The PDK used here is IHP SG13G2 with a modified .lib file: the timing, capacitance and power values were changed, while the .lef, .gds and wire RC files are unchanged. All results below are for the modified .lib, and differ from what the original PDK gives.

## config.mk

```make
export PLATFORM = ihp-sg13g2
export DESIGN_NAME = stream_seq_ctrl_flat
export DESIGN_NICKNAME = d
export VERILOG_FILES = /design/src/rtl/stream_intf_pkg.sv /design/src/rtl/stream_seq_ctrl_if.sv /design/src/rtl/stream_seq_ctrl_beat_cnt.sv /design/src/rtl/stream_seq_ctrl.sv /design/src/flat_wrapper.sv
export SDC_FILE = /design/constraint.sdc
export NUM_CORES = 1
export LEC_CHECK = 0
export BUFFER_PORTS_ARGS = -buffer_cell sg13g2_buf_2
export CORE_ASPECT_RATIO = 0.9
export CORE_MARGIN = 22
export CORE_UTILIZATION = 50
export DETAILED_ROUTE_END_ITERATION = 10
export LIB_FILES = /design/modified/sg13g2_stdcell_typ_1p20V_25C.lib
export PLACE_DENSITY = 0.83
export SLEW_MARGIN = 20
export SYNTH_ARGS = -nofsm -noshare
export SYNTH_HDL_FRONTEND = slang
export SYNTH_HIERARCHICAL = 1
export SYNTH_SLANG_ARGS = --single-unit
```

## constraint.sdc

```tcl
create_clock -name clk_i -period 1.8 [get_ports clk_i]
set_clock_uncertainty 0.1 [all_clocks]
set_input_delay 0.36 -clock clk_i [delete_from_list [all_inputs] [get_ports clk_i]]
set_output_delay 0.36 -clock clk_i [all_outputs]
set_load 0.02 [all_outputs]
```

## src/rtl/stream_intf_pkg.sv

```systemverilog
// Shared types for the streaming sequencer: FSM state encoding, beat length
// and per-channel configuration record.
package stream_intf_pkg;

  localparam int unsigned SEQ_CNT_W = 16;

  typedef enum logic [1:0] {
    IDLE  = 2'd0,
    RUN   = 2'd1,
    DRAIN = 2'd2,
    DONE  = 2'd3
  } stream_seq_state_e;

  typedef logic [SEQ_CNT_W-1:0] seq_len_t;

  typedef struct packed {
    seq_len_t len;
    logic     is_wr;
  } seq_cfg_t;

  function automatic logic seq_is_active(input stream_seq_state_e s);
    return (s == RUN) || (s == DRAIN);
  endfunction

endpackage

```

## src/rtl/stream_seq_ctrl_if.sv

```systemverilog
// Beat/flow-control bundle between the sequencer (master) and the
// streaming FIFOs / PEA (slave). Names follow the sequencer's point of view.
interface stream_seq_ctrl_if #(
  parameter int unsigned N_DMA_CH = 4
);

  logic [N_DMA_CH-1:0] in_beat_i;
  logic [N_DMA_CH-1:0] out_beat_i;
  logic [N_DMA_CH-1:0] out_full_i;
  logic [N_DMA_CH-1:0] pea_ready_o;
  logic [N_DMA_CH-1:0] in_pop_en_o;

  modport master (
    input  in_beat_i,
    input  out_beat_i,
    input  out_full_i,
    output pea_ready_o,
    output in_pop_en_o
  );

  modport slave (
    output in_beat_i,
    output out_beat_i,
    output out_full_i,
    input  pea_ready_o,
    input  in_pop_en_o
  );

endinterface

```

## src/rtl/stream_seq_ctrl_beat_cnt.sv

```systemverilog
// stream_beat_cnt: per-channel saturating beat counter. done_nxt_o reflects the
// count after this cycle's beat and deliberately ignores clear_i to avoid a loop.
module stream_beat_cnt #(
  parameter int unsigned CNT_W = 16
) (
  input  logic             clk_i,
  input  logic             rst_i,
  input  logic             clear_i,
  input  logic             beat_i,
  input  logic [CNT_W-1:0] len_i,
  output logic             done_o,
  output logic             done_nxt_o,
  output logic             ovf_o
);

  logic [CNT_W-1:0] cnt_q;
  logic [CNT_W-1:0] cnt_d;
  logic [CNT_W-1:0] cnt_inc_s;
  logic             done_s;

  assign done_s     = (len_i == '0) | (cnt_q == len_i);
  assign done_o     = done_s;
  assign done_nxt_o = (len_i == '0) | (cnt_inc_s == len_i);
  assign ovf_o      = beat_i & done_s;

  // Next count: increment only below len, so the counter can never wrap.
  always_comb begin
    cnt_inc_s = cnt_q;
    cnt_d     = cnt_q;
    if (beat_i && (cnt_q < len_i)) begin
      cnt_inc_s = cnt_q + CNT_W'(1);
    end else begin
      cnt_inc_s = cnt_q;
    end
    if (clear_i) begin
      cnt_d = '0;
    end else begin
      cnt_d = cnt_inc_s;
    end
  end

  // Count register.
  always_ff @(posedge clk_i) begin
    if (rst_i) begin
      cnt_q <= '0;
    end else begin
      cnt_q <= cnt_d;
    end
  end

endmodule

```

## src/rtl/stream_seq_ctrl.sv

```systemverilog
// Streaming kernel sequencer: counts per-channel beats, drives PEA ready/stall
// and pop enables, pulses done_o. Optional watchdog: STREAM_SEQ_WATCHDOG_EN.
module stream_seq_ctrl
  import stream_intf_pkg::*;
#(
  parameter int unsigned N_DMA_CH = 4,
  parameter int unsigned CNT_W    = SEQ_CNT_W,
  parameter int unsigned WDOG_W   = 12
) (
  input  logic                      clk_i,
  input  logic                      rst_i,
  input  logic                      start_i,
  input  logic                      abort_i,
  input  logic [N_DMA_CH-1:0]       reg_dma_ch_type_i,
  input  logic [N_DMA_CH*CNT_W-1:0] reg_len_i,
  stream_seq_ctrl_if.master         strm,
  output logic                      busy_o,
  output logic                      done_o,
  output logic                      ovf_err_o,
  output logic                      timeout_o
);

  stream_seq_state_e state_q, state_d;

  logic [N_DMA_CH-1:0][CNT_W-1:0] len_q, len_d;
  logic [N_DMA_CH-1:0]            is_wr_q, is_wr_d;
  logic                           ovf_err_q, ovf_err_d;

  logic [N_DMA_CH-1:0] ch_done_s;
  logic [N_DMA_CH-1:0] ch_done_nxt_s;
  logic [N_DMA_CH-1:0] ch_ovf_s;
  logic [N_DMA_CH-1:0] ch_beat_s;
  logic                active_s;
  logic                start_go_s;
  logic                stall_s;
  logic                rd_done_nxt_s;
  logic                wr_done_nxt_s;
  logic                cnt_clr_s;
  logic                wdog_fire_s;

  assign active_s      = seq_is_active(state_q);
  assign start_go_s    = (state_q == IDLE) & start_i & ~abort_i;
  assign rd_done_nxt_s = &(ch_done_nxt_s | is_wr_q);
  assign wr_done_nxt_s = &(ch_done_nxt_s | ~is_wr_q);
  assign stall_s       = |(is_wr_q & strm.out_full_i & ~ch_done_s);
  assign cnt_clr_s     = (state_d == IDLE);

  // Each channel counts only the beat type matching its direction.
  assign ch_beat_s = {N_DMA_CH{active_s}} &
                     ((is_wr_q & strm.out_beat_i) | (~is_wr_q & strm.in_beat_i));

  for (genvar i = 0; i < N_DMA_CH; i++) begin : g_ch
    stream_beat_cnt #(.CNT_W(CNT_W)) u_cnt (
      .clk_i      (clk_i),
      .rst_i      (rst_i),
      .clear_i    (cnt_clr_s),
      .beat_i     (ch_beat_s[i]),
      .len_i      (len_q[i]),
      .done_o     (ch_done_s[i]),
      .done_nxt_o (ch_done_nxt_s[i]),
      .ovf_o      (ch_ovf_s[i])
    );
  end

  // Next-state logic.
  always_comb begin
    state_d = state_q;
    case (state_q)
      IDLE: begin
        if (start_go_s) state_d = RUN;
        else            state_d = IDLE;
      end
      RUN: begin
        if (abort_i || wdog_fire_s)            state_d = IDLE;
        else if (rd_done_nxt_s && wr_done_nxt_s) state_d = DONE;
        else if (rd_done_nxt_s)                state_d = DRAIN;
        else                                   state_d = RUN;
      end
      DRAIN: begin
        if (abort_i || wdog_fire_s) state_d = IDLE;
        else if (wr_done_nxt_s)     state_d = DONE;
        else                        state_d = DRAIN;
      end
      DONE:    state_d = IDLE;
      default: state_d = IDLE;
    endcase
  end

  // Config latch and sticky overflow flag.
  always_comb begin
    len_d     = len_q;
    is_wr_d   = is_wr_q;
    ovf_err_d = ovf_err_q;
    if (start_go_s) begin
      len_d     = reg_len_i;
      is_wr_d   = reg_dma_ch_type_i;
      ovf_err_d = 1'b0;
    end else if (|ch_ovf_s) begin
      ovf_err_d = 1'b1;
    end else begin
      ovf_err_d = ovf_err_q;
    end
  end

  // State and configuration registers.
  always_ff @(posedge clk_i) begin
    if (rst_i) begin
      state_q   <= IDLE;
      len_q     <= '0;
      is_wr_q   <= '0;
      ovf_err_q <= 1'b0;
    end else begin
      state_q   <= state_d;
      len_q     <= len_d;
      is_wr_q   <= is_wr_d;
      ovf_err_q <= ovf_err_d;
    end
  end

`ifdef STREAM_SEQ_WATCHDOG_EN
  logic [WDOG_W-1:0] wdog_q, wdog_d;
  logic              timeout_q, timeout_d;

  assign wdog_fire_s = active_s & (wdog_d == '1);

  // Idle-cycle counter; stalled cycles count too, any beat restarts it.
  always_comb begin
    wdog_d    = wdog_q;
    timeout_d = timeout_q;
    if (!active_s) begin
      wdog_d = '0;
    end else if ((|strm.in_beat_i) || (|strm.out_beat_i)) begin
      wdog_d = '0;
    end else begin
      wdog_d = wdog_q + WDOG_W'(1);
    end
    if (start_go_s) begin
      timeout_d = 1'b0;
    end else if (wdog_fire_s) begin
      timeout_d = 1'b1;
    end else begin
      timeout_d = timeout_q;
    end
  end

  // Watchdog registers.
  always_ff @(posedge clk_i) begin
    if (rst_i) begin
      wdog_q    <= '0;
      timeout_q <= 1'b0;
    end else begin
      wdog_q    <= wdog_d;
      timeout_q <= timeout_d;
    end
  end

  assign timeout_o = timeout_q;
`else
  assign wdog_fire_s = 1'b0;
  assign timeout_o   = 1'b0;
`endif

  assign strm.pea_ready_o = {N_DMA_CH{active_s & ~stall_s}};
  assign strm.in_pop_en_o = {N_DMA_CH{(state_q == RUN) & ~stall_s}} & ~is_wr_q & ~ch_done_s;
  assign busy_o           = (state_q != IDLE);
  assign done_o           = (state_q == DONE);
  assign ovf_err_o        = ovf_err_q;

endmodule

```

## src/flat_wrapper.sv

```systemverilog
// flat-port wrapper written by rule: the top's interface ports become plain ports
module stream_seq_ctrl_flat import stream_intf_pkg::*;
#(
  parameter int unsigned N_DMA_CH = 4,
  parameter int unsigned CNT_W    = SEQ_CNT_W,
  parameter int unsigned WDOG_W   = 12
)
  (clk_i, rst_i, start_i, abort_i, reg_dma_ch_type_i, reg_len_i, busy_o, done_o, ovf_err_o, timeout_o, strm_in_beat_i, strm_out_beat_i, strm_out_full_i, strm_pea_ready_o, strm_in_pop_en_o);
  stream_seq_ctrl_if #(.N_DMA_CH(N_DMA_CH)) strm_i ();
  input  logic clk_i;
  input  logic rst_i;
  input  logic start_i;
  input  logic abort_i;
  input  logic [N_DMA_CH-1:0] reg_dma_ch_type_i;
  input  logic [N_DMA_CH*CNT_W-1:0] reg_len_i;
  output logic busy_o;
  output logic done_o;
  output logic ovf_err_o;
  output logic timeout_o;
  input wire logic [$bits(strm_i.in_beat_i)-1:0] strm_in_beat_i;
  input wire logic [$bits(strm_i.out_beat_i)-1:0] strm_out_beat_i;
  input wire logic [$bits(strm_i.out_full_i)-1:0] strm_out_full_i;
  output wire logic [$bits(strm_i.pea_ready_o)-1:0] strm_pea_ready_o;
  output wire logic [$bits(strm_i.in_pop_en_o)-1:0] strm_in_pop_en_o;
  assign strm_i.in_beat_i = strm_in_beat_i;
  assign strm_i.out_beat_i = strm_out_beat_i;
  assign strm_i.out_full_i = strm_out_full_i;
  assign strm_pea_ready_o = strm_i.pea_ready_o;
  assign strm_in_pop_en_o = strm_i.in_pop_en_o;
  stream_seq_ctrl #(.N_DMA_CH(N_DMA_CH), .CNT_W(CNT_W), .WDOG_W(WDOG_W)) u_core (.clk_i(clk_i), .rst_i(rst_i), .start_i(start_i), .abort_i(abort_i), .reg_dma_ch_type_i(reg_dma_ch_type_i), .reg_len_i(reg_len_i), .strm(strm_i), .busy_o(busy_o), .done_o(done_o), .ovf_err_o(ovf_err_o), .timeout_o(timeout_o));
endmodule
```

## ihp-sg13g2_excerpts/config.mk

```make
# Excerpt of ihp-sg13g2/config.mk
# The design's config.mk overrides what is set with ?=.
export DONT_USE_CELLS += \
sg13g2_lgcp_1 \
sg13g2_sighold \
sg13g2_slgcp_1 \
sg13g2_dfrbp_2
export IO_PLACER_V ?= Metal2
export IO_PLACER_H ?= Metal3
export MIN_ROUTING_LAYER    ?= Metal2
export MAX_ROUTING_LAYER    ?= Metal5
```

## ihp-sg13g2_excerpts/tech.lef

```lef
# Excerpt of ihp-sg13g2/lef/sg13g2_tech.lef
LAYER Metal1
  TYPE ROUTING ;
  DIRECTION HORIZONTAL ;
  PITCH 0.42 ;
  WIDTH 0.16 ;
END Metal1
LAYER Metal2
  TYPE ROUTING ;
  DIRECTION VERTICAL ;
  PITCH 0.48 ;
  WIDTH 0.20 ;
END Metal2
LAYER Metal3
  TYPE ROUTING ;
  DIRECTION HORIZONTAL ;
  PITCH 0.42 ;
  WIDTH 0.20 ;
END Metal3
LAYER Metal4
  TYPE ROUTING ;
  DIRECTION VERTICAL ;
  PITCH 0.48 ;
  WIDTH 0.20 ;
END Metal4
LAYER Metal5
  TYPE ROUTING ;
  DIRECTION HORIZONTAL ;
  PITCH 0.42 ;
  WIDTH 0.20 ;
END Metal5
# Excerpt of ihp-sg13g2/lef/sg13g2_stdcell.lef
SITE CoreSite
  CLASS CORE ;
  SIZE 0.48 BY 3.78 ;
END CoreSite
```

## ihp-sg13g2_excerpts/setRC.tcl

```tcl
# Excerpt of ihp-sg13g2/setRC.tcl
# Resistance in kohm and capacitance in pF, per um of wire. Final timing uses extracted values instead.
set_layer_rc -layer Metal2 -resistance 2.53519E-03 -capacitance 1.69121E-04
set_layer_rc -layer Metal3 -resistance 1.54329E-03 -capacitance 1.82832E-04
set_layer_rc -layer Metal4 -resistance 6.31424E-04 -capacitance 1.66454E-04
set_layer_rc -layer Metal5 -resistance 6.84051E-04 -capacitance 8.57431E-05
set_wire_rc -signal -resistance 2.07259E-03 -capacitance 1.73072E-04
set_wire_rc -clock -resistance 2.48603E-03 -capacitance 1.44812E-04
```

## ihp-sg13g2_excerpts/modified/cells.lib

```liberty
/* Modified .lib (not the original IHP SG13G2 values) */
/* Excerpt of the modified library that the flow read. Cells: for some kinds of gate, the type with
   the most instances after synthesis of run 1. It also covers part of the worst setup path after
   layout of run 1. Some of that path's arcs have their delay table, with only the index points near
   the path's slews and loads. Of an arc's conditions, only those that set its delay on the path are
   kept. The other tables are samples, cut to their first index points. Everything else is left out.
   */
/* /design/modified/sg13g2_stdcell_typ_1p20V_25C.lib (modified) */
library (sg13g2_stdcell_typ_1p20V_25C) {
  delay_model : table_lookup;
  capacitive_load_unit (1,pf);
  leakage_power_unit : "1pW";
  time_unit : "1ns";
  voltage_unit : "1V";
  nom_voltage : 1.2;
  power_lut_template (POWER_7x7ds1) {
    variable_1 : input_transition_time;
    variable_2 : total_output_net_capacitance;
  }
  lu_table_template (TIMING_DELAY_7x7ds1) {
    variable_1 : input_net_transition;
    variable_2 : total_output_net_capacitance;
  }
  power_lut_template (passive_POWER_7x1ds1) {
    variable_1 : input_transition_time;
  }
  cell (sg13g2_a21oi_1) {
    area : 9.072;
    cell_leakage_power : 235.823;
    pin (Y) {
      direction : "output";
      function : "!((A1*A2)+B1)";
      max_capacitance : 0.3;
      timing () {
        related_pin : "A1";
        timing_sense : negative_unate;
        timing_type : combinational;
        cell_rise (TIMING_DELAY_7x7ds1) {
          index_1 ("0.0186, 0.0966, 0.174");
          index_2 ("0.001, 0.0234, 0.039");
          values ( \
            "0.0304916, 0.116157, 0.174678", \
            "0.0472211, 0.137255, 0.196052", \
            "0.0563788, 0.154994, 0.214539" \
          );
        }
      }
      internal_power () {
        related_pin : "B1";
        rise_power (POWER_7x7ds1) {
          index_1 ("0.0186, 0.0966");
          index_2 ("0.001, 0.0234");
          values ( \
            "0.00288826, 0.00346453", \
            "0.00281171, 0.00314401" \
          );
        }
      }
    }
    pin (A1) {
      direction : "input";
      capacitance : 0.00325503;
    }
    pin (A2) {
      direction : "input";
      capacitance : 0.00329345;
    }
    pin (B1) {
      direction : "input";
      capacitance : 0.00310855;
    }
  }
  cell (sg13g2_and2_1) {
    area : 9.072;
    cell_leakage_power : 301.366;
    pin (X) {
      direction : "output";
      function : "(A*B)";
      max_capacitance : 0.3;
      timing () {
        related_pin : "A";
        timing_sense : positive_unate;
        timing_type : combinational;
        cell_rise (TIMING_DELAY_7x7ds1) {
          index_1 ("0.0186, 0.0966");
          index_2 ("0.001, 0.0234, 0.039");
          values ( \
            "0.0550269, 0.112118, 0.148392", \
            "0.0817444, 0.139643, 0.175854" \
          );
        }
      }
    }
    pin (A) {
      direction : "input";
      capacitance : 0.0029748;
    }
    pin (B) {
      direction : "input";
      capacitance : 0.00296726;
    }
  }
  cell (sg13g2_buf_1) {
    area : 7.2576;
    cell_leakage_power : 225.047;
    pin (X) {
      direction : "output";
      function : "A";
      max_capacitance : 0.3;
    }
    pin (A) {
      direction : "input";
      capacitance : 0.00258026;
    }
  }
  cell (sg13g2_buf_2) {
    area : 9.072;
    pin (X) {
      direction : "output";
      function : "A";
      max_capacitance : 0.6;
      timing () {
        related_pin : "A";
        timing_sense : positive_unate;
        timing_type : combinational;
        cell_rise (TIMING_DELAY_7x7ds1) {
          index_1 ("0.0186, 0.0966, 0.174");
          index_2 ("0.001, 0.0468");
          values ( \
            "0.056629, 0.127464", \
            "0.0944435, 0.16637", \
            "0.11891, 0.192333" \
          );
        }
      }
    }
    pin (A) {
      direction : "input";
      capacitance : 0.00298596;
    }
  }
  cell (sg13g2_dfrbpq_1) {
    area : 48.9888;
    cell_leakage_power : 801.51;
    pin (Q) {
      direction : "output";
      function : "IQ";
      max_capacitance : 0.3;
    }
    pin (CLK) {
      direction : "input";
      capacitance : 0.00240962;
      internal_power () {
        rise_power (passive_POWER_7x1ds1) {
          index_1 ("0.0186, 0.0966");
          values ( \
            "0.0122619, 0.0118332" \
          );
        }
      }
    }
    pin (D) {
      direction : "input";
      capacitance : 0.00123507;
    }
    pin (RESET_B) {
      direction : "input";
      capacitance : 0.00442539;
    }
    ff (IQ,IQN) {
      clear : "RESET_B'";
      clocked_on : "CLK";
      next_state : "D";
    }
  }
  cell (sg13g2_dfrbpq_2) {
    area : 50.8032;
    pin (Q) {
      direction : "output";
      function : "IQ";
      max_capacitance : 0.6;
      timing () {
        related_pin : "CLK";
        timing_sense : non_unate;
        timing_type : rising_edge;
        cell_fall (TIMING_DELAY_7x7ds1) {
          index_1 ("0.0186, 0.0966, 0.174");
          index_2 ("0.001, 0.0468");
          values ( \
            "0.166796, 0.229169", \
            "0.204373, 0.266674", \
            "0.229688, 0.291984" \
          );
        }
      }
    }
    pin (CLK) {
      direction : "input";
      capacitance : 0.00241778;
    }
    pin (D) {
      direction : "input";
      capacitance : 0.00123825;
    }
    pin (RESET_B) {
      direction : "input";
      capacitance : 0.00446373;
    }
    ff (IQ,IQN) {
      clear : "RESET_B'";
      clocked_on : "CLK";
      next_state : "D";
    }
  }
  cell (sg13g2_inv_1) {
    area : 5.4432;
    cell_leakage_power : 110.256;
    pin (Y) {
      direction : "output";
      function : "!(A)";
      max_capacitance : 0.3;
      timing () {
        related_pin : "A";
        timing_sense : negative_unate;
        timing_type : combinational;
        cell_rise (TIMING_DELAY_7x7ds1) {
          index_1 ("0.0186, 0.0966");
          index_2 ("0.001, 0.0234");
          values ( \
            "0.0203591, 0.0840479", \
            "0.0394351, 0.126105" \
          );
        }
      }
    }
    pin (A) {
      direction : "input";
      capacitance : 0.00252336;
    }
  }
  cell (sg13g2_mux2_1) {
    area : 18.144;
    cell_leakage_power : 381.825;
    pin (X) {
      direction : "output";
      function : "(!S*A0)+(S*A1)";
      max_capacitance : 0.3;
      timing () {
        related_pin : "A0";
        timing_sense : positive_unate;
        timing_type : combinational;
        cell_rise (TIMING_DELAY_7x7ds1) {
          index_1 ("0.0186, 0.0966, 0.174");
          index_2 ("0.001, 0.0234");
          values ( \
            "0.0536561, 0.101618", \
            "0.0777754, 0.125964", \
            "0.0941884, 0.142983" \
          );
        }
      }
    }
    pin (A0) {
      direction : "input";
      capacitance : 0.00311422;
    }
    pin (A1) {
      direction : "input";
      capacitance : 0.00323076;
    }
    pin (S) {
      direction : "input";
      capacitance : 0.00565635;
    }
  }
  cell (sg13g2_nand2_1) {
    area : 7.2576;
    cell_leakage_power : 190.115;
    pin (Y) {
      direction : "output";
      function : "!(A*B)";
      max_capacitance : 0.3;
      internal_power () {
        related_pin : "B";
        rise_power (POWER_7x7ds1) {
          index_1 ("0.0186, 0.0966");
          index_2 ("0.001, 0.0234, 0.039");
          values ( \
            "0.00272377, 0.00292979, 0.00289532", \
            "0.00251076, 0.00273971, 0.00274696" \
          );
        }
      }
    }
    pin (A) {
      direction : "input";
      capacitance : 0.00285707;
    }
    pin (B) {
      direction : "input";
      capacitance : 0.00294834;
    }
  }
  cell (sg13g2_nand3_1) {
    area : 9.072;
    pin (Y) {
      direction : "output";
      function : "!(A*B*C)";
      max_capacitance : 0.3;
      timing () {
        related_pin : "B";
        timing_sense : negative_unate;
        timing_type : combinational;
        cell_fall (TIMING_DELAY_7x7ds1) {
          index_1 ("0.0966, 0.174");
          index_2 ("0.001, 0.0234");
          values ( \
            "0.0800939, 0.225296", \
            "0.0974013, 0.257157" \
          );
        }
      }
    }
    pin (A) {
      direction : "input";
      capacitance : 0.00285097;
    }
    pin (B) {
      direction : "input";
      capacitance : 0.0029794;
    }
    pin (C) {
      direction : "input";
      capacitance : 0.00294938;
    }
  }
  cell (sg13g2_nor2_1) {
    area : 7.2576;
    cell_leakage_power : 156.725;
    pin (Y) {
      direction : "output";
      function : "!(A+B)";
      max_capacitance : 0.3;
    }
    pin (A) {
      direction : "input";
      capacitance : 0.00261498;
    }
    pin (B) {
      direction : "input";
      capacitance : 0.00251039;
    }
  }
  cell (sg13g2_nor3_2) {
    area : 16.3296;
    pin (Y) {
      direction : "output";
      function : "!(A+B+C)";
      max_capacitance : 0.6;
      timing () {
        related_pin : "B";
        timing_sense : negative_unate;
        timing_type : combinational;
        cell_rise (TIMING_DELAY_7x7ds1) {
          index_1 ("0.0186, 0.0966");
          index_2 ("0.001, 0.0468");
          values ( \
            "0.0543459, 0.226292", \
            "0.0749646, 0.25073" \
          );
        }
      }
    }
    pin (A) {
      direction : "input";
      capacitance : 0.00495333;
    }
    pin (B) {
      direction : "input";
      capacitance : 0.00494655;
    }
    pin (C) {
      direction : "input";
      capacitance : 0.00479179;
    }
  }
  cell (sg13g2_o21ai_1) {
    area : 9.072;
    cell_leakage_power : 293.805;
    pin (Y) {
      direction : "output";
      function : "!((A1+A2)*B1)";
      max_capacitance : 0.3;
      timing () {
        related_pin : "A1";
        timing_sense : negative_unate;
        timing_type : combinational;
        cell_rise (TIMING_DELAY_7x7ds1) {
          index_1 ("0.0186, 0.0966, 0.174");
          index_2 ("0.001, 0.0234");
          values ( \
            "0.062831, 0.210209", \
            "0.0896274, 0.24067", \
            "0.107051, 0.266739" \
          );
        }
      }
    }
    pin (A1) {
      direction : "input";
      capacitance : 0.00411329;
    }
    pin (A2) {
      direction : "input";
      capacitance : 0.00407553;
    }
    pin (B1) {
      direction : "input";
      capacitance : 0.00391575;
    }
  }
  cell (sg13g2_or2_1) {
    area : 9.072;
    cell_leakage_power : 141.321;
    pin (X) {
      direction : "output";
      function : "(A+B)";
      max_capacitance : 0.3;
    }
    pin (A) {
      direction : "input";
      capacitance : 0.002765;
    }
    pin (B) {
      direction : "input";
      capacitance : 0.00257277;
    }
  }
  cell (sg13g2_or2_2) {
    area : 10.8864;
    pin (X) {
      direction : "output";
      function : "(A+B)";
      max_capacitance : 0.6;
      timing () {
        related_pin : "B";
        timing_sense : positive_unate;
        timing_type : combinational;
        cell_fall (TIMING_DELAY_7x7ds1) {
          index_1 ("0.0966, 0.174, 0.3294");
          index_2 ("0.001, 0.0468, 0.078");
          values ( \
            "0.12479, 0.190982, 0.222768", \
            "0.148273, 0.215654, 0.247645", \
            "0.184688, 0.254919, 0.286903" \
          );
        }
      }
    }
    pin (A) {
      direction : "input";
      capacitance : 0.00275082;
    }
    pin (B) {
      direction : "input";
      capacitance : 0.00255767;
    }
  }
  cell (sg13g2_tiehi) {
    area : 7.2576;
    cell_leakage_power : 149.811;
    pin (L_HI) {
      direction : "output";
      function : "1";
    }
  }
  cell (sg13g2_xor2_1) {
    area : 14.5152;
    cell_leakage_power : 487.917;
    pin (X) {
      direction : "output";
      function : "(A^B)";
      max_capacitance : 0.3;
      timing () {
        related_pin : "A";
        timing_sense : positive_unate;
        timing_type : combinational;
        when : "!B";
        cell_fall (TIMING_DELAY_7x7ds1) {
          index_1 ("0.0186, 0.0966");
          index_2 ("0.001, 0.0234");
          values ( \
            "0.0902866, 0.153666", \
            "0.120079, 0.184503" \
          );
        }
      }
    }
    pin (A) {
      direction : "input";
      capacitance : 0.00580272;
    }
    pin (B) {
      direction : "input";
      capacitance : 0.00518697;
    }
  }
}
```

# results with the modified .lib
* Word level (Yosys, flattened, before mapping) *
Cells that the tools add are included.

cells by class
  add/subtract/negate cells = 4
  magnitude comparators = 4
  eq/ne operators = 11
  multiplexer cells = 11
  bitwise logic cells = 30
  reduce and logical (&&, ||, !) cells = 19

operator list
  cell                                                  number
  equality test 16 bit                                  8
  adder 16 x 1 -> 16 bit (second input constant)        4
  logical NOT 16 bit                                    4
  less-than comparator 16 bit                           4
  two-way mux 16 bit                                    4
  bitwise AND 4 bit                                     7
  bitwise OR 4 bit                                      3
  bitwise AND 1 bit                                     8
  two-way mux 2 bit                                     4
  inverter 4 bit                                        2
  bitwise OR 1 bit                                      8
  case mux 2 bit (4 select lines)                       1
  AND reduction 4 bit                                   2
  OR reduction 4 bit                                    2
  logical AND 1 bit                                     5
  equality test 2 bit (second input constant)           2
  logical NOT 2 bit                                     2
  OR reduction 2 bit                                    2
  equality test 2 x 1 -> 1 bit (second input constant)  1
  two-way mux 1 bit                                     2
  inverter 1 bit                                        2
  nonzero test 2 bit                                    1
  logical OR 1 bit                                      1

storage, ports and cells
  register bits = 135
  input port bits = 84
  output and inout port bits = 12
  word-level logic and storage cells = 90

* Depth between registers and ports, before layout *
Gate-level depths: netlist of run 1.

  depth in word-level cells = 16
  mapped depth = 15
  mapped depth without buffers = 14

* By module *
The synthesis of run 1 kept the hierarchy.

by module, submodules not included
  module           instances  cells an instance  area an instance (sq um)  sequential area each (sq um)
  stream_beat_cnt  4          215                2786.8                    783.8
  stream_seq_ctrl  1          359                6130.9                    3478.2

* Least setup slack after synthesis of run 1 *
No wires, ideal clock.

  kind = register to register
  start point = register u_core/len_q[62] in the netlist's numbering
  end point = register u_core.state_q[0]
  library setup time = 0.116 ns
  arrival = 1.719 ns
  data required time = 1.584 ns
  path slack = -0.135 ns
  cell stages (with the launch flop) = 14
  path buffers = 0
  period minus slack after synthesis = 1.935 ns
  cells stage by stage = dfrbpq_1 -> xor2_1 -> nor4_2 -> and2_1 -> a221oi_1 -> nand4_1 -> nor4_1 -> or4_1 -> nand4_1 -> o21ai_1 -> nor2_1 -> nor4_1 -> a21oi_1 -> a21o_1

on the way
  longest elaborated chain between the ends = 11
  elaborated cells on any way between the ends = 17
  classes of those cells = order compare: 1; eq/ne: 1; mux: 7; bitwise: 3; reduce/logical: 5

ends and longest elaborated chain
  element                                                        RTL line                                      text
  start: declaration                                             stream_seq_ctrl.sv:25                         logic [N_DMA_CH-1:0][CNT_W-1:0] len_q, len_d;
  start signal: assignment                                       stream_seq_ctrl.sv:114                        len_q <= len_d;
  less-than comparator 16 bit                                    stream_seq_ctrl_beat_cnt.sv:30                if (beat_i && (cnt_q < len_i)) begin
  logical AND 1 bit                                              stream_seq_ctrl_beat_cnt.sv:30
  two-way mux 16 bit                                             stream_seq_ctrl_beat_cnt.sv:30
  equality test 16 bit                                           stream_seq_ctrl_beat_cnt.sv:23                assign done_nxt_o = (len_i == '0) | (cnt_inc_s == len_i);
  bitwise OR 1 bit (*)                                           stream_seq_ctrl_beat_cnt.sv:23
  net u_core.ch_done_nxt_s[3]                                    stream_seq_ctrl.sv:30                         logic [N_DMA_CH-1:0] ch_done_nxt_s;
  bitwise OR 4 bit, on equally long branches                     stream_seq_ctrl.sv:43, stream_seq_ctrl.sv:44
  AND reduction 4 bit, on equally long branches                  stream_seq_ctrl.sv:43, stream_seq_ctrl.sv:44
  two-way mux 2 bit / logical AND 1 bit (equally long branches)  stream_seq_ctrl.sv:76, stream_seq_ctrl.sv:75
  two-way mux 2 bit                                              stream_seq_ctrl.sv:75                         else if (rd_done_nxt_s && wr_done_nxt_s) state_d = DONE;
  two-way mux 2 bit                                              stream_seq_ctrl.sv:74                         if (abort_i || wdog_fire_s) state_d = IDLE;
  case mux 2 bit (4 select lines) (*)                            stream_seq_ctrl.sv:68                         case (state_q)
  end signal: assignment                                         stream_seq_ctrl.sv:113                        state_q <= state_d;
  end: declaration                                               stream_seq_ctrl.sv:23                         stream_seq_state_e state_q, state_d;

Mark *: on every way through the listed nets, which the timed path passes. The rest lies on a longest branch.
A chain may end at the register's enable or synchronous reset.

* Worst setup path after layout of run 1 *
  start point = register u_core/len_q[14] in the netlist's numbering
  end point = output port strm_in_pop_en_o[1]

on the way
  longest elaborated chain between the ends = 9
  elaborated cells on any way between the ends = 10
  classes of those cells = eq/ne: 1; bitwise: 7; reduce/logical: 2

ends and longest elaborated chain
  element                                                            RTL line                        text
  equality test 16 bit / logical NOT 16 bit (equally long branches)  stream_seq_ctrl_beat_cnt.sv:21  assign done_s = (len_i == '0) | (cnt_q == len_i);
  bitwise OR 1 bit (*)                                               stream_seq_ctrl_beat_cnt.sv:21
  net u_core.ch_done_s[0]                                            stream_seq_ctrl.sv:29           logic [N_DMA_CH-1:0] ch_done_s;
  inverter 4 bit (*)                                                 stream_seq_ctrl.sv:45           assign stall_s = |(is_wr_q & strm.out_full_i & ~ch_done_s);
  bitwise AND 4 bit (*)                                              stream_seq_ctrl.sv:45
  OR reduction 4 bit (*)                                             stream_seq_ctrl.sv:45
  inverter 1 bit (*)                                                 stream_seq_ctrl.sv:164          assign strm.in_pop_en_o = {N_DMA_CH{(state_q == RUN) & ~stall_s}} & ~is_wr_q & ~ch_done_s;
  bitwise AND 1 bit (*)                                              stream_seq_ctrl.sv:164
  bitwise AND 4 bit (*) (2 in series)                                stream_seq_ctrl.sv:164
  end: declaration                                                   flat_wrapper.sv:24              output wire logic [$bits(strm_i.in_pop_en_o)-1:0] strm_in_pop_en_o;

Marked as above.

* The excerpt's cells in the synthesized netlist of run 1 *
cells by type
  library cell                   number  area (sq um)
  nand2_1                        162     1175.7
  dfrbpq_1                       135     6613.5
  a21oi_1                        122     1106.8
  nor2_1                         115     834.6
  xor2_1                         64      929.0
  o21ai_1                        54      489.9
  inv_1                          43      234.1
  and2_1                         37      335.7
  nand3_1                        32      290.3
  buf_1                          20      145.2
  or2_1                          18      163.3
  mux2_1                         16      290.3
  buf_2                          9       81.6
  nor3_2                         5       81.6
  tiehi                          5       36.3
  or2_2                          4       43.5
  types not in the excerpt (21)  378     4426.7
  all cells                      1219    17278.1

* Worst setup path after layout of run 1, arc by arc *
Extracted parasitics: loads include the wires, and delays are computed at the effective capacitance, not at the whole load.

launch
  kind = register to output
  launch clock arrival = 0.3964 ns

arcs
  library cell  arc       edge in and out  input wire delay (ns)  input transition (ns)  output load (pF)  arc delay (ns)
  dfrbpq_2      CLK to Q  rise to fall     0.0000                 0.0251                 0.0161            0.1904
  xor2_1        A to X    fall to fall     0.0002                 0.0375                 0.0095            0.1217
  nor4_2        C to Y    fall to rise     0.0000                 0.0774                 0.0180            0.1784
  nand3_1       B to Y    rise to fall     0.0002                 0.1730                 0.0130            0.1824
  o21ai_1       A1 to Y   fall to rise     0.0003                 0.1418                 0.0120            0.1760
  buf_2         A to X    rise to rise     0.0002                 0.1453                 0.0146            0.1314
  nand3b_1      A_N to Y  rise to rise     0.0004                 0.0450                 0.0051            0.0788
  nand4_1       A to Y    rise to fall     0.0000                 0.0562                 0.0074            0.1232
  or2_2         B to X    fall to fall     0.0000                 0.1187                 0.0248            0.1659
  nor3_2        B to Y    fall to rise     0.0001                 0.0549                 0.0063            0.0839
  buf_2         A to X    rise to rise     0.0001                 0.0664                 0.0237            0.1151

end of the path
  arrival = 1.9456 ns
  data required time = 1.3400 ns
  path slack = -0.6056 ns

# results with the modified .lib
==> summary.md, run 1 <==
| Metric | Value |
|---|---|
| Status | `finished with violations` |
| Failing checks | `max-fanout violations, negative setup slack` |
| Max-fanout violation count | `1` |
| Setup slack after layout | `-606 ps` |
| Fillers | `approximately 1500` |
| Fmax achieved | `416 MHz` |
| Simple-gate share of the synthesized area | `0.340` |
| P_leak | `roughly 1800 nW` |
| PD cells | `approximately 410 mW/mm^2` |
| Vias per cell | `slightly below 6` |
| Slew @ Worst Pin | `~250 ps` |
| Ant. Diodes | `0` |
| Synthesis Warnings | `8` |
| Well Taps | `0` |
| Initial antenna violation count | `0` |
| First-iteration detailed-routing DRC count | `about 820` |
| Die area | `~0.053 sq mm` |
| RSZ-0062 raised after global routing | `true` |
| Largest net degree at the start of global routing | `17` |
| First-pass GRT wire length | `roughly 68 mm` |
| Vias in the first global route | `about 11000` |
| CTS max path bufs | `3` |
| FP Rows | `46` |
| Io pins | `96` |
| # H-tree levels | `5` |
| Critical Path Start Type | `flop` |
| Hold Vio Cnt, Final | `0` |
| Yosys reg bits | `135` |
| WHS | `approximately 23 ps` |
| CTS tree | `built` |
| Final setup vio count | `14` |
| Routed Antenna Nets | `0` |
| Relative slew slack | `0.901` |
| Number of max-cap violations | `0` |
| Tot Pwr | `approximately 0.010 W` |
| Clock Sinks | `around 140` |
| Synthesized area per cell | `roughly 14 sq um` |
| Origin of the critical flop-to-flop path | `u_core/len_q[14]$_SDFFE_PP0P_` |
| Global-route usage over all layers | `0.106` |
| Compound-Gate Fraction of Synth Area | `0.124` |
| WL/cell | `about 23 um` |
| Multi-input logic area | `between 0.01 and 0.015 sq mm` |
| Multiplexer area fraction after synthesis | `0.0168` |
| Overflow after GRT | `0` |
| Worst skew pair latency | `about 400 ps` |
| Post-route DRC | `0` |
| Crit path launch | `u_core/len_q[14]$_SDFFE_PP0P_` |
| Fin crit period | `~2400 ps` |
| Worst setup path end | `strm_in_pop_en_o[1]` |
| Placer Congestion | `between 0.5 and 0.6` |
| End of the worst register-to-register path | `u_core/state_q[1]$_SDFF_PP0_` |
| Worst setup EP type | `output pin` |
| Worst-path clk slew | `~30 ps` |
| Max-slew violation count | `0` |
| Prevailing post-synth register cell | `dfrbpq_1` |
| Initial Utilization | `0.507` |
| Sequential Area | `about 0.0067 sq mm` |
| DRT Pass-1 Iters | `6` |
| CTS buffer count | `49` |
| Via count | `~11000` |
| Worst Hold Class | `in -> reg` |
| Arrival @ worst endpoint | `around 2000 ps` |
| R2R depth | `16` |
| Routed wire length | `approximately 44 mm` |
| Port Buffers | `94` |
| Leading cell types in the layout, fill and taps excluded | `buf_1 (384), nand2_1 (159), buf_2 (146), tiehi (135), a21oi_1 (120)` |
| Maximum fanout along the worst path | `4` |
| Die height | `roughly 220 um` |
| R2r setup slk | `-390 ps` |
| Synth cell types | `37` |
| Most common cell after layout, fill and taps aside | `buf_1` |
| VDD IR max | `around 10 mV` |
| Share of cells above drive strength 1 | `0.160` |
| Die W | `around 240 um` |
| Crit path required time | `between 1000 and 1500 ps` |
| Sequential area share after synthesis | `0.383` |
| Cell Area, Synth | `between 0.015 and 0.02 sq mm` |
| Cells after Synth | `1219` |
| Crit share post-route | `1.34` |
| Worst setup path class | `reg -> out` |
| XOR/XNOR share of the synthesized area | `0.0907` |
| Largest family of logic cells by synthesized area | `simple AND/OR/NAND/NOR gates` |
| Post-DP HPWL | `about 34 mm` |
| Nets | `slightly above 2000` |
| Core ar. | `0.0341 sq mm` |
| Clock root cell | `buf_8` |
| Area grow syn2layout | `41.2%` |
[critical path: stages (launching register included)]
cell,delay [ps]
dfrbpq_2,190
xor2_1,120
nor4_2,180
nand3_1,180
o21ai_1,180
buf_2,130
nand3b_1,80
nand4_1,120
or2_2,170
nor3_2,80
buf_2,120
[per-stage QoR]
step / instances / area, sq um / worst slack (ps) / setup TNS, ps / util
after global routing: 1941 / 24400 / -733 / -7430 / 0.716
after CTS: 1911 / 23900 / -568 / -4940 / 0.701
final: 1941 / 24400 / -606 / -5630 / 0.716
after floorplan: 1349 / 18400 / -37.5 / -71.1 / -
after detailed placement: 1814 / 21800 / -314 / -2710 / 0.639
after global placement: 1814 / 21800 / -231 / -2070 / 0.639
[area by class of cell]
cell class	instances	share of cell area
Clock buffer	50	0.0620
Clock inverter	8	0.00179
Inverter	43	0.00960
Multi-Input combinational cell	995	0.414
Sequential cell	135	0.273
Tie cell	136	0.0405
Timing Repair Buffer	574	0.199
[kinds of logic after synthesis]
logic type      count (synthesis)
simple gates                  653
compound gates                218
flops                         135
xor+xnor                      108
buf+inv                        83
mux                            16
other cells                     6
[sequential cells by signal, indices dropped and copies added (netlist names)]
name / cells
u_core/is_wr_q: 4
u_core/state_q: 2
u_core/g_ch.u_cnt/cnt_q: 64
u_core/ovf_err_o: 1
u_core/len_q: 64
[metal layers]
metal   vias up  track usage  routed length (um)
Metal5        -            0                  63
Metal4       15      0.00502                3620
Metal3      658        0.147               16400
Metal2     5141        0.292               24200
Metal1     5618            -                   -
[where the power goes]
group | switching (W) | internal [W]
Sequential | 0.0000493 | 0.00464
Clock | 0.00117 | 0.00300
Combinational | 0.000606 | 0.000608
[worst min path at each step]
stage	to	slack, ps	cells past startpoint	from
final	u_core/len_q[54]$_SDFFE_PP0P_	20	3	reg_len_i[54]
after global routing	u_core/len_q[27]$_SDFFE_PP0P_	-2	3	reg_len_i[27]
after CTS	u_core/len_q[55]$_SDFFE_PP0P_	0.08	3	reg_len_i[55]
after detailed placement	u_core/ovf_err_o$_SDFFE_PP0P_	180	2	u_core/ovf_err_o$_SDFFE_PP0P_
after global placement	u_core/ovf_err_o$_SDFFE_PP0P_	170	2	u_core/ovf_err_o$_SDFFE_PP0P_
after floorplan	u_core/g_ch[0].u_cnt/cnt_q[15]$_SDFF_PP0_	160	2	u_core/g_ch[0].u_cnt/cnt_q[15]$_SDFF_PP0_
[cells in the mapped netlist, types with 13 or more instances]
cell type	count	area, sq um
a21o_1	13	165
a21oi_1	122	1110
a221oi_1	17	247
and2_1	37	336
buf_1	20	145
dfrbpq_1	135	6610
inv_1	43	234
mux2_1	16	290
nand2_1	162	1180
nand2_2	30	327
nand2b_1	33	299
nand3_1	32	290
nand4_1	41	446
nor2_1	115	835
nor2b_1	57	517
nor3_1	47	426
nor4_1	27	294
o21ai_1	54	490
or2_1	18	163
xnor2_1	44	639
xor2_1	64	929
[repair_timing]
action / in CTS / in global routing
resized for setup: 15 / 44
gates cloned: 0 / 0
endpoints found under the hold margin: 26 / 14
setup buffers: 13 / 19
setup endpoints to repair: 12 / 32
pin swaps: 27 / 42
hold buffers: 26 / 14
No activity file was read; power rests on OpenSTA's default activity.
==> run 2: changes to the inputs <==
--- a/constraint.sdc
+++ b/constraint.sdc
@@ -3,3 +3,3 @@
 set_input_delay 0.36 -clock clk_i [delete_from_list [all_inputs] [get_ports clk_i]]
 set_output_delay 0.36 -clock clk_i [all_outputs]
-set_load 0.02 [all_outputs]
+set_load 0.05 [all_outputs]
# results with the modified .lib
==> summary.md, run 2 (synthesis gave the netlist of run 1 again) <==
| Metric | Value |
|---|---|
| Leading cell types in the layout, fill and taps excluded | `buf_1 (437), nand2_1 (158), tiehi (135), buf_2 (131), a21oi_1 (120)` |
| P_leak | `1730 nW` |
| Crit path required time | `about 1300 ps` |
| Placer Congestion | `a little over 0.5` |
| Critical-path top delay cell | `dfrbpq_2` |
| Clock Sinks | `between 100 and 150` |
| Worst-path clk slew | `about 30 ps` |
| Vias per cell | `between 5 and 6` |
| Routed Antenna Nets | `0` |
| Port Buffers | `94` |
| Worst skew pair latency | `400 ps` |
| Top flop regs | `u_core/g_ch.u_cnt/cnt_q x64, u_core/len_q x64, u_core/is_wr_q x4` |
| # H-tree levels | `5` |
| WL/cell | `23.8 um` |
| Clock root cell | `buf_8` |
| CTS tree | `built` |
| Relative slew slack | `0.878` |
| Clock Power Share | `0.410` |
| Tot Pwr | `~0.01 W` |
| CTS max path bufs | `3` |
| Die W | `240 um` |
| Die area | `around 0.053 sq mm` |
| Area grow syn2layout | `44.5%` |
| Failing checks | `max-fanout violations, negative setup slack` |
| P_int | `between 0.008 and 0.009 W` |
| Routed wire length | `roughly 47 mm` |
| Vias in the first global route | `between 10000 and 15000` |
| First-iteration detailed-routing DRC count | `just over 1000` |
| Nets | `~2000` |
| Io pins | `96` |
| Final TNS setup | `-6260 ps` |
| Critical path cell sequence | `xor2_1 > nor4_2 > nand3_1 > o21ai_1 > nand3b_1 > nand4_1 > or2_1 > buf_2 > nor3_2 > buf_8` |
| Fmax achieved | `408 MHz` |
| VDD IR max | `about 9.4 mV` |
| DRT Pass-1 Iters | `5` |
| Largest net degree at the start of global routing | `17` |
| PD cells | `around 410 mW/mm^2` |
| Post-route DRC | `0` |
| Reg power frac | `0.460` |
| Most common cell after layout, fill and taps aside | `buf_1` |
| Initial Utilization | `0.507` |
| Arrival @ worst endpoint | `between 1500 and 2000 ps` |
| Worst setup EP type | `output pin` |
| Switching Fraction | `0.187` |
| Worst Hold Class | `in -> reg` |
| Setup slack after layout | `-654 ps` |
| Core ar. | `~0.034 sq mm` |
| Crit share post-route | `1.36` |
| Critical Path Start Type | `flop` |
| Final setup vio count | `17` |
| Max-fanout violation count | `1` |
| Share of cells above drive strength 1 | `0.166` |
| Post-DP HPWL | `~34 mm` |
| Ant. Diodes | `0` |
| Slew @ Worst Pin | `between 300 and 400 ps` |
| Well Taps | `0` |
| Status | `finished with violations` |
| RSZ-0062 raised after global routing | `true` |
| Hold Vio Cnt, Final | `0` |
| Overflow after GRT | `0` |
| CTS buffer count | `49` |
| Number of max-cap violations | `0` |
| Via count | `11800` |
| Maximum fanout along the worst path | `5` |
| Final instance area | `roughly 0.025 sq mm` |
| Worst setup path class | `reg -> out` |
| Initial antenna violation count | `0` |
| First-pass GRT wire length | `about 70 mm` |
| FP Rows | `46` |
| Die height | `220 um` |
| Fin crit period | `about 2500 ps` |
| Max-slew violation count | `0` |
| Combinational share of power | `0.130` |
| CP max stage delay | `~210 ps` |
| Post-DP Area | `~0.022 sq mm` |
| Global-route usage over all layers | `0.111` |
| Sw power | `0.00191 W` |
==> run 2: cell types whose count changed in the layout (fill, tap and decap cells not counted), sizes merged <==
cell         before  now
buf             584  637
inv              51   53
dlygate4sd3      40   28
==> run 2: critical path: cells and delay by family (launching register included) <==
family          cells  cell delay, ps
simple gates        6             890
flops               1             210
buf+inv             2             210
xor+xnor            1             140
compound gates      1             140
==> run 2: final timing paths <==
kind,start,end,slack [ps],cells after the start
max,u_core/len_q[12]$_SDFFE_PP0P_,strm_in_pop_en_o[1],-650,10
min,reg_len_i[15],u_core/len_q[15]$_SDFFE_PP0P_,20,3
max reg2reg,u_core/len_q[12]$_SDFFE_PP0P_,u_core/state_q[1]$_SDFF_PP0_,-490,15
min reg2reg,u_core/ovf_err_o$_SDFFE_PP0P_,u_core/ovf_err_o$_SDFFE_PP0P_,190,2
==> run 2: what timing repair did <==
action | in CTS | in global routing
hold endpoints to repair | 23 | 5
setup buffers | 33 | 27
hold buffers | 23 | 5
gates resized for setup | 37 | 62
pin swaps | 40 | 50
setup endpoints to repair | 23 | 44
==> run 2: final cells by class <==
| class | instances | area [sq um] |
|---|---|---|
| Multi-Input combinational cell | 995 | 10100 |
| Fill cell | 1498 | 9090 |
| Sequential cell | 135 | 6680 |
| Timing Repair Buffer | 616 | 5360 |
| Clock buffer | 49 | 1500 |
| Tie cell | 136 | 987 |
| Inverter | 43 | 234 |
| Clock inverter | 10 | 54.4 |
==> run 2: power by group through the flow <==
stage	clock, W	combinational (W)	sequential [W]
6_report	0.00419	0.00133	0.00469
5_1_grt	0.00436	0.00142	0.00470
4_1_cts	0.00419	0.00122	0.00468
3_5_place_dp	0	0.00111	0.00472
3_3_place_gp	0	0.00108	0.00471
2_1_floorplan	0	0.000693	0.00472
==> run 2: stage by stage <==
stage,util,hold slack [ps],setup slack (ps),std cells
finish,0.733,19.7,-654,1984
global route,0.733,0.671,-790,1984
CTS,0.717,0.501,-601,1963
detailed placement,0.649,186,-378,1852
global placement,0.649,172,-286,1852
floorplan,-,161,-90.7,1349
==> run 2: metal layers <==
metal | vias up | routed length, um | global-route usage
Metal5 | - | 53 | 0
Metal4 | 10 | 5100 | 0.00677
Metal1 | 5716 | - | -
Metal2 | 5275 | 24100 | 0.299
Metal3 | 763 | 17900 | 0.155
==> run 3: changes to the inputs <==
--- a/config.mk
+++ b/config.mk
@@ -9,8 +9,9 @@
 export CORE_ASPECT_RATIO = 0.9
 export CORE_MARGIN = 22
-export CORE_UTILIZATION = 50
+export CORE_UTILIZATION = 55
 export DETAILED_ROUTE_END_ITERATION = 10
 export LIB_FILES = /design/modified/sg13g2_stdcell_typ_1p20V_25C.lib
-export PLACE_DENSITY = 0.83
+export MAX_ROUTING_LAYER = Metal4
+export PLACE_DENSITY = 0.89
 export SLEW_MARGIN = 20
 export SYNTH_ARGS = -nofsm -noshare
--- a/constraint.sdc
+++ b/constraint.sdc
@@ -3,3 +3,3 @@
 set_input_delay 0.36 -clock clk_i [delete_from_list [all_inputs] [get_ports clk_i]]
 set_output_delay 0.36 -clock clk_i [all_outputs]
-set_load 0.05 [all_outputs]
+set_load 0.1 [all_outputs]
# results with the modified .lib
==> summary.md, run 3 (synthesis gave the netlist of run 1 again) <==
| Metric | Value |
|---|---|
| GR Util Metal2 | `0.376` |
| Largest net degree at the start of global routing | `17` |
| Hold Crit Start | `reg_len_i[4]` |
| Failing checks | `max-fanout violations, negative setup slack` |
| Vias in the first global route | `between 10000 and 15000` |
| DRT Pass-1 Iters | `5` |
| Status | `finished with violations` |
| Nets | `between 2000 and 2500` |
| Multi-input logic area | `approximately 0.010 sq mm` |
| Fmax achieved | `approximately 350 MHz` |
| Well Taps | `0` |
| CTS buffer count | `a little under 50` |
| Initial Utilization | `0.556` |
| Grt peak-use layer | `Metal2` |
| Io pins | `96` |
| Hold Vio Cnt, Final | `0` |
| Switching Fraction | `0.203` |
| Core ar. | `slightly above 0.03 sq mm` |
| Sequential Area | `~0.0067 sq mm` |
| Die height | `about 210 um` |
| Post-route DRC | `0` |
| Port Buffers | `94` |
| Origin of the critical flop-to-flop path | `u_core/len_q[19]$_SDFFE_PP0P_` |
| Share of cells above drive strength 1 | `0.181` |
| CTS tree | `built` |
| Worst Hold Class | `in -> reg` |
| Clock Sinks | `about 140` |
| Critical Path Start Type | `flop` |
| # H-tree levels | `5` |
| Routed wire length | `60.5 mm` |
| Maximum fanout along the worst path | `3` |
| Final setup vio count | `26` |
| Global-route usage over all layers | `0.201` |
| Clock Power Share | `0.408` |
| Leading cell types in the layout, fill and taps excluded | `buf_1 (438), nand2_1 (152), buf_2 (136), tiehi (135), a21oi_1 (119)` |
| WL/cell | `30.2 um` |
| Metal4 Resource Use GR | `0.0424` |
| Combinational share of power | `0.143` |
| Top flop regs | `u_core/g_ch.u_cnt/cnt_q x64, u_core/len_q x64, u_core/is_wr_q x4` |
| GRT Metal3 Usage | `0.188` |
| Area grow syn2layout | `47.0%` |
| First-pass GRT wire length | `82.6 mm` |
| Via count | `~13000` |
| Worst skew pair latency | `between 400 and 500 ps` |
| Number of max-cap violations | `0` |
| Crit path launch | `u_core/len_q[37]$_SDFFE_PP0P_` |
| Max-fanout violation count | `1` |
| Arrival @ worst endpoint | `2370 ps` |
| Worst setup EP type | `output pin` |
| Slew @ Worst Pin | `a little over 300 ps` |
| Placer Congestion | `about 0.67` |
| Clock root cell | `buf_8` |
| Sw power | `roughly 0.0021 W` |
| Most common cell after layout, fill and taps aside | `buf_1` |
| Setup slack after layout | `-1030 ps` |
| Overflow after GRT | `0` |
| P_leak | `approximately 1300 nW` |
| Routed Antenna Nets | `0` |
| Ant. Diodes | `0` |
| Fin crit period | `2830 ps` |
| Relative slew slack | `0.880` |
| Crit path required time | `roughly 1300 ps` |
| Final TNS setup | `-10420 ps` |
| FP Rows | `44` |
| VDD IR max | `roughly 9.4 mV` |
| Crit share post-route | `1.57` |
| P_int | `about 0.0083 W` |
| Fillers | `1010` |
| Vias per cell | `roughly 6.7` |
| First-iteration detailed-routing DRC count | `roughly 1500` |
| Reg power frac | `0.448` |
| Die area | `roughly 0.049 sq mm` |
| PD cells | `around 410 mW/mm^2` |
| Worst setup path class | `reg -> out` |
| Post-DP HPWL | `roughly 35 mm` |
| Die W | `between 200 and 250 um` |
| CTS max path bufs | `3` |
| Initial antenna violation count | `0` |
| WHS | `13.2 ps` |
| RSZ-0062 raised after global routing | `true` |
| Max-slew violation count | `0` |
| Worst-path clk slew | `about 30 ps` |
-- run 3: cell count changes in the layout (fill, tap and decap cells not counted), moves of 5 or more --
cell / change
buf_2: +5
nand2_2: +6
dlygate4sd3_1: +7
nor2_2: +7
nand2_1: -6
nor2_1: -7
-- run 3: per-layer routing --
metal | routed length (um) | share of wire
Metal5 | 0 | 0
Metal4 | 11900 | 0.20
Metal3 | 21900 | 0.36
Metal2 | 26800 | 0.44
-- run 3: worst max-delay path, stage by stage (launching register included) --
cell	delay, ps
dfrbpq_2	190
buf_1	90
or2_1	130
nor3_1	110
nand4_1	250
o21ai_1	180
nand3b_1	190
nand4_1	210
or2_2	200
buf_8	90
nor3_2	190
buf_16	150
-- run 3: path summary, 6_finish.rpt --
kind / to / slack [ps] / depth (start not counted)
worst max-delay path: strm_in_pop_en_o[0] / -1030 / 11
worst min-delay path: u_core/len_q[4]$_SDFFE_PP0P_ / 10 / 3
worst max register to register: u_core/state_q[0]$_SDFF_PP0_ / -550 / 15
worst min register to register: u_core/ovf_err_o$_SDFFE_PP0P_ / 180 / 2
-- run 3: power groups by stage --
stage / Sequential [W] / Clock, W / Combinational [W]
after global routing: 0.00470 / 0.00442 / 0.00157
after floorplan: 0.00473 / 0 / 0.000735
final: 0.00470 / 0.00428 / 0.00150
after detailed placement: 0.00472 / 0 / 0.00123
after CTS: 0.00469 / 0.00421 / 0.00136
after global placement: 0.00472 / 0 / 0.00119
-- run 3: area by class of cell --
type,instances,share of cell area
Multi-Input combinational cell,995,0.402
Inverter,43,0.00929
Clock buffer,51,0.0598
Tie cell,136,0.0389
Timing Repair Buffer,634,0.226
Sequential cell,135,0.263
Clock inverter,8,0.00171
-- run 3: per-stage QoR --
| stage | util | setup slack, ps | cells | cell area, sq um | total power, W |
|---|---|---|---|---|---|
| after floorplan | - | -266 | 1349 | 18400 | 0.00546 |
| final | 0.818 | -1030 | 2002 | 25400 | 0.0105 |
| after CTS | 0.801 | -724 | 1983 | 24900 | 0.0103 |
| after global routing | 0.818 | -1080 | 2002 | 25400 | 0.0107 |
| after global placement | 0.720 | -291 | 1852 | 22400 | 0.00590 |
| after detailed placement | 0.720 | -360 | 1852 | 22400 | 0.00595 |
-- run 3: timing repair --
item                                    CTS  global route
pin swaps                                44            60
resized for setup                        49            81
hold endpoints to repair                 28             7
hold buffers                             28             7
setup buffers                            48            38
endpoints found under the setup margin   22            61
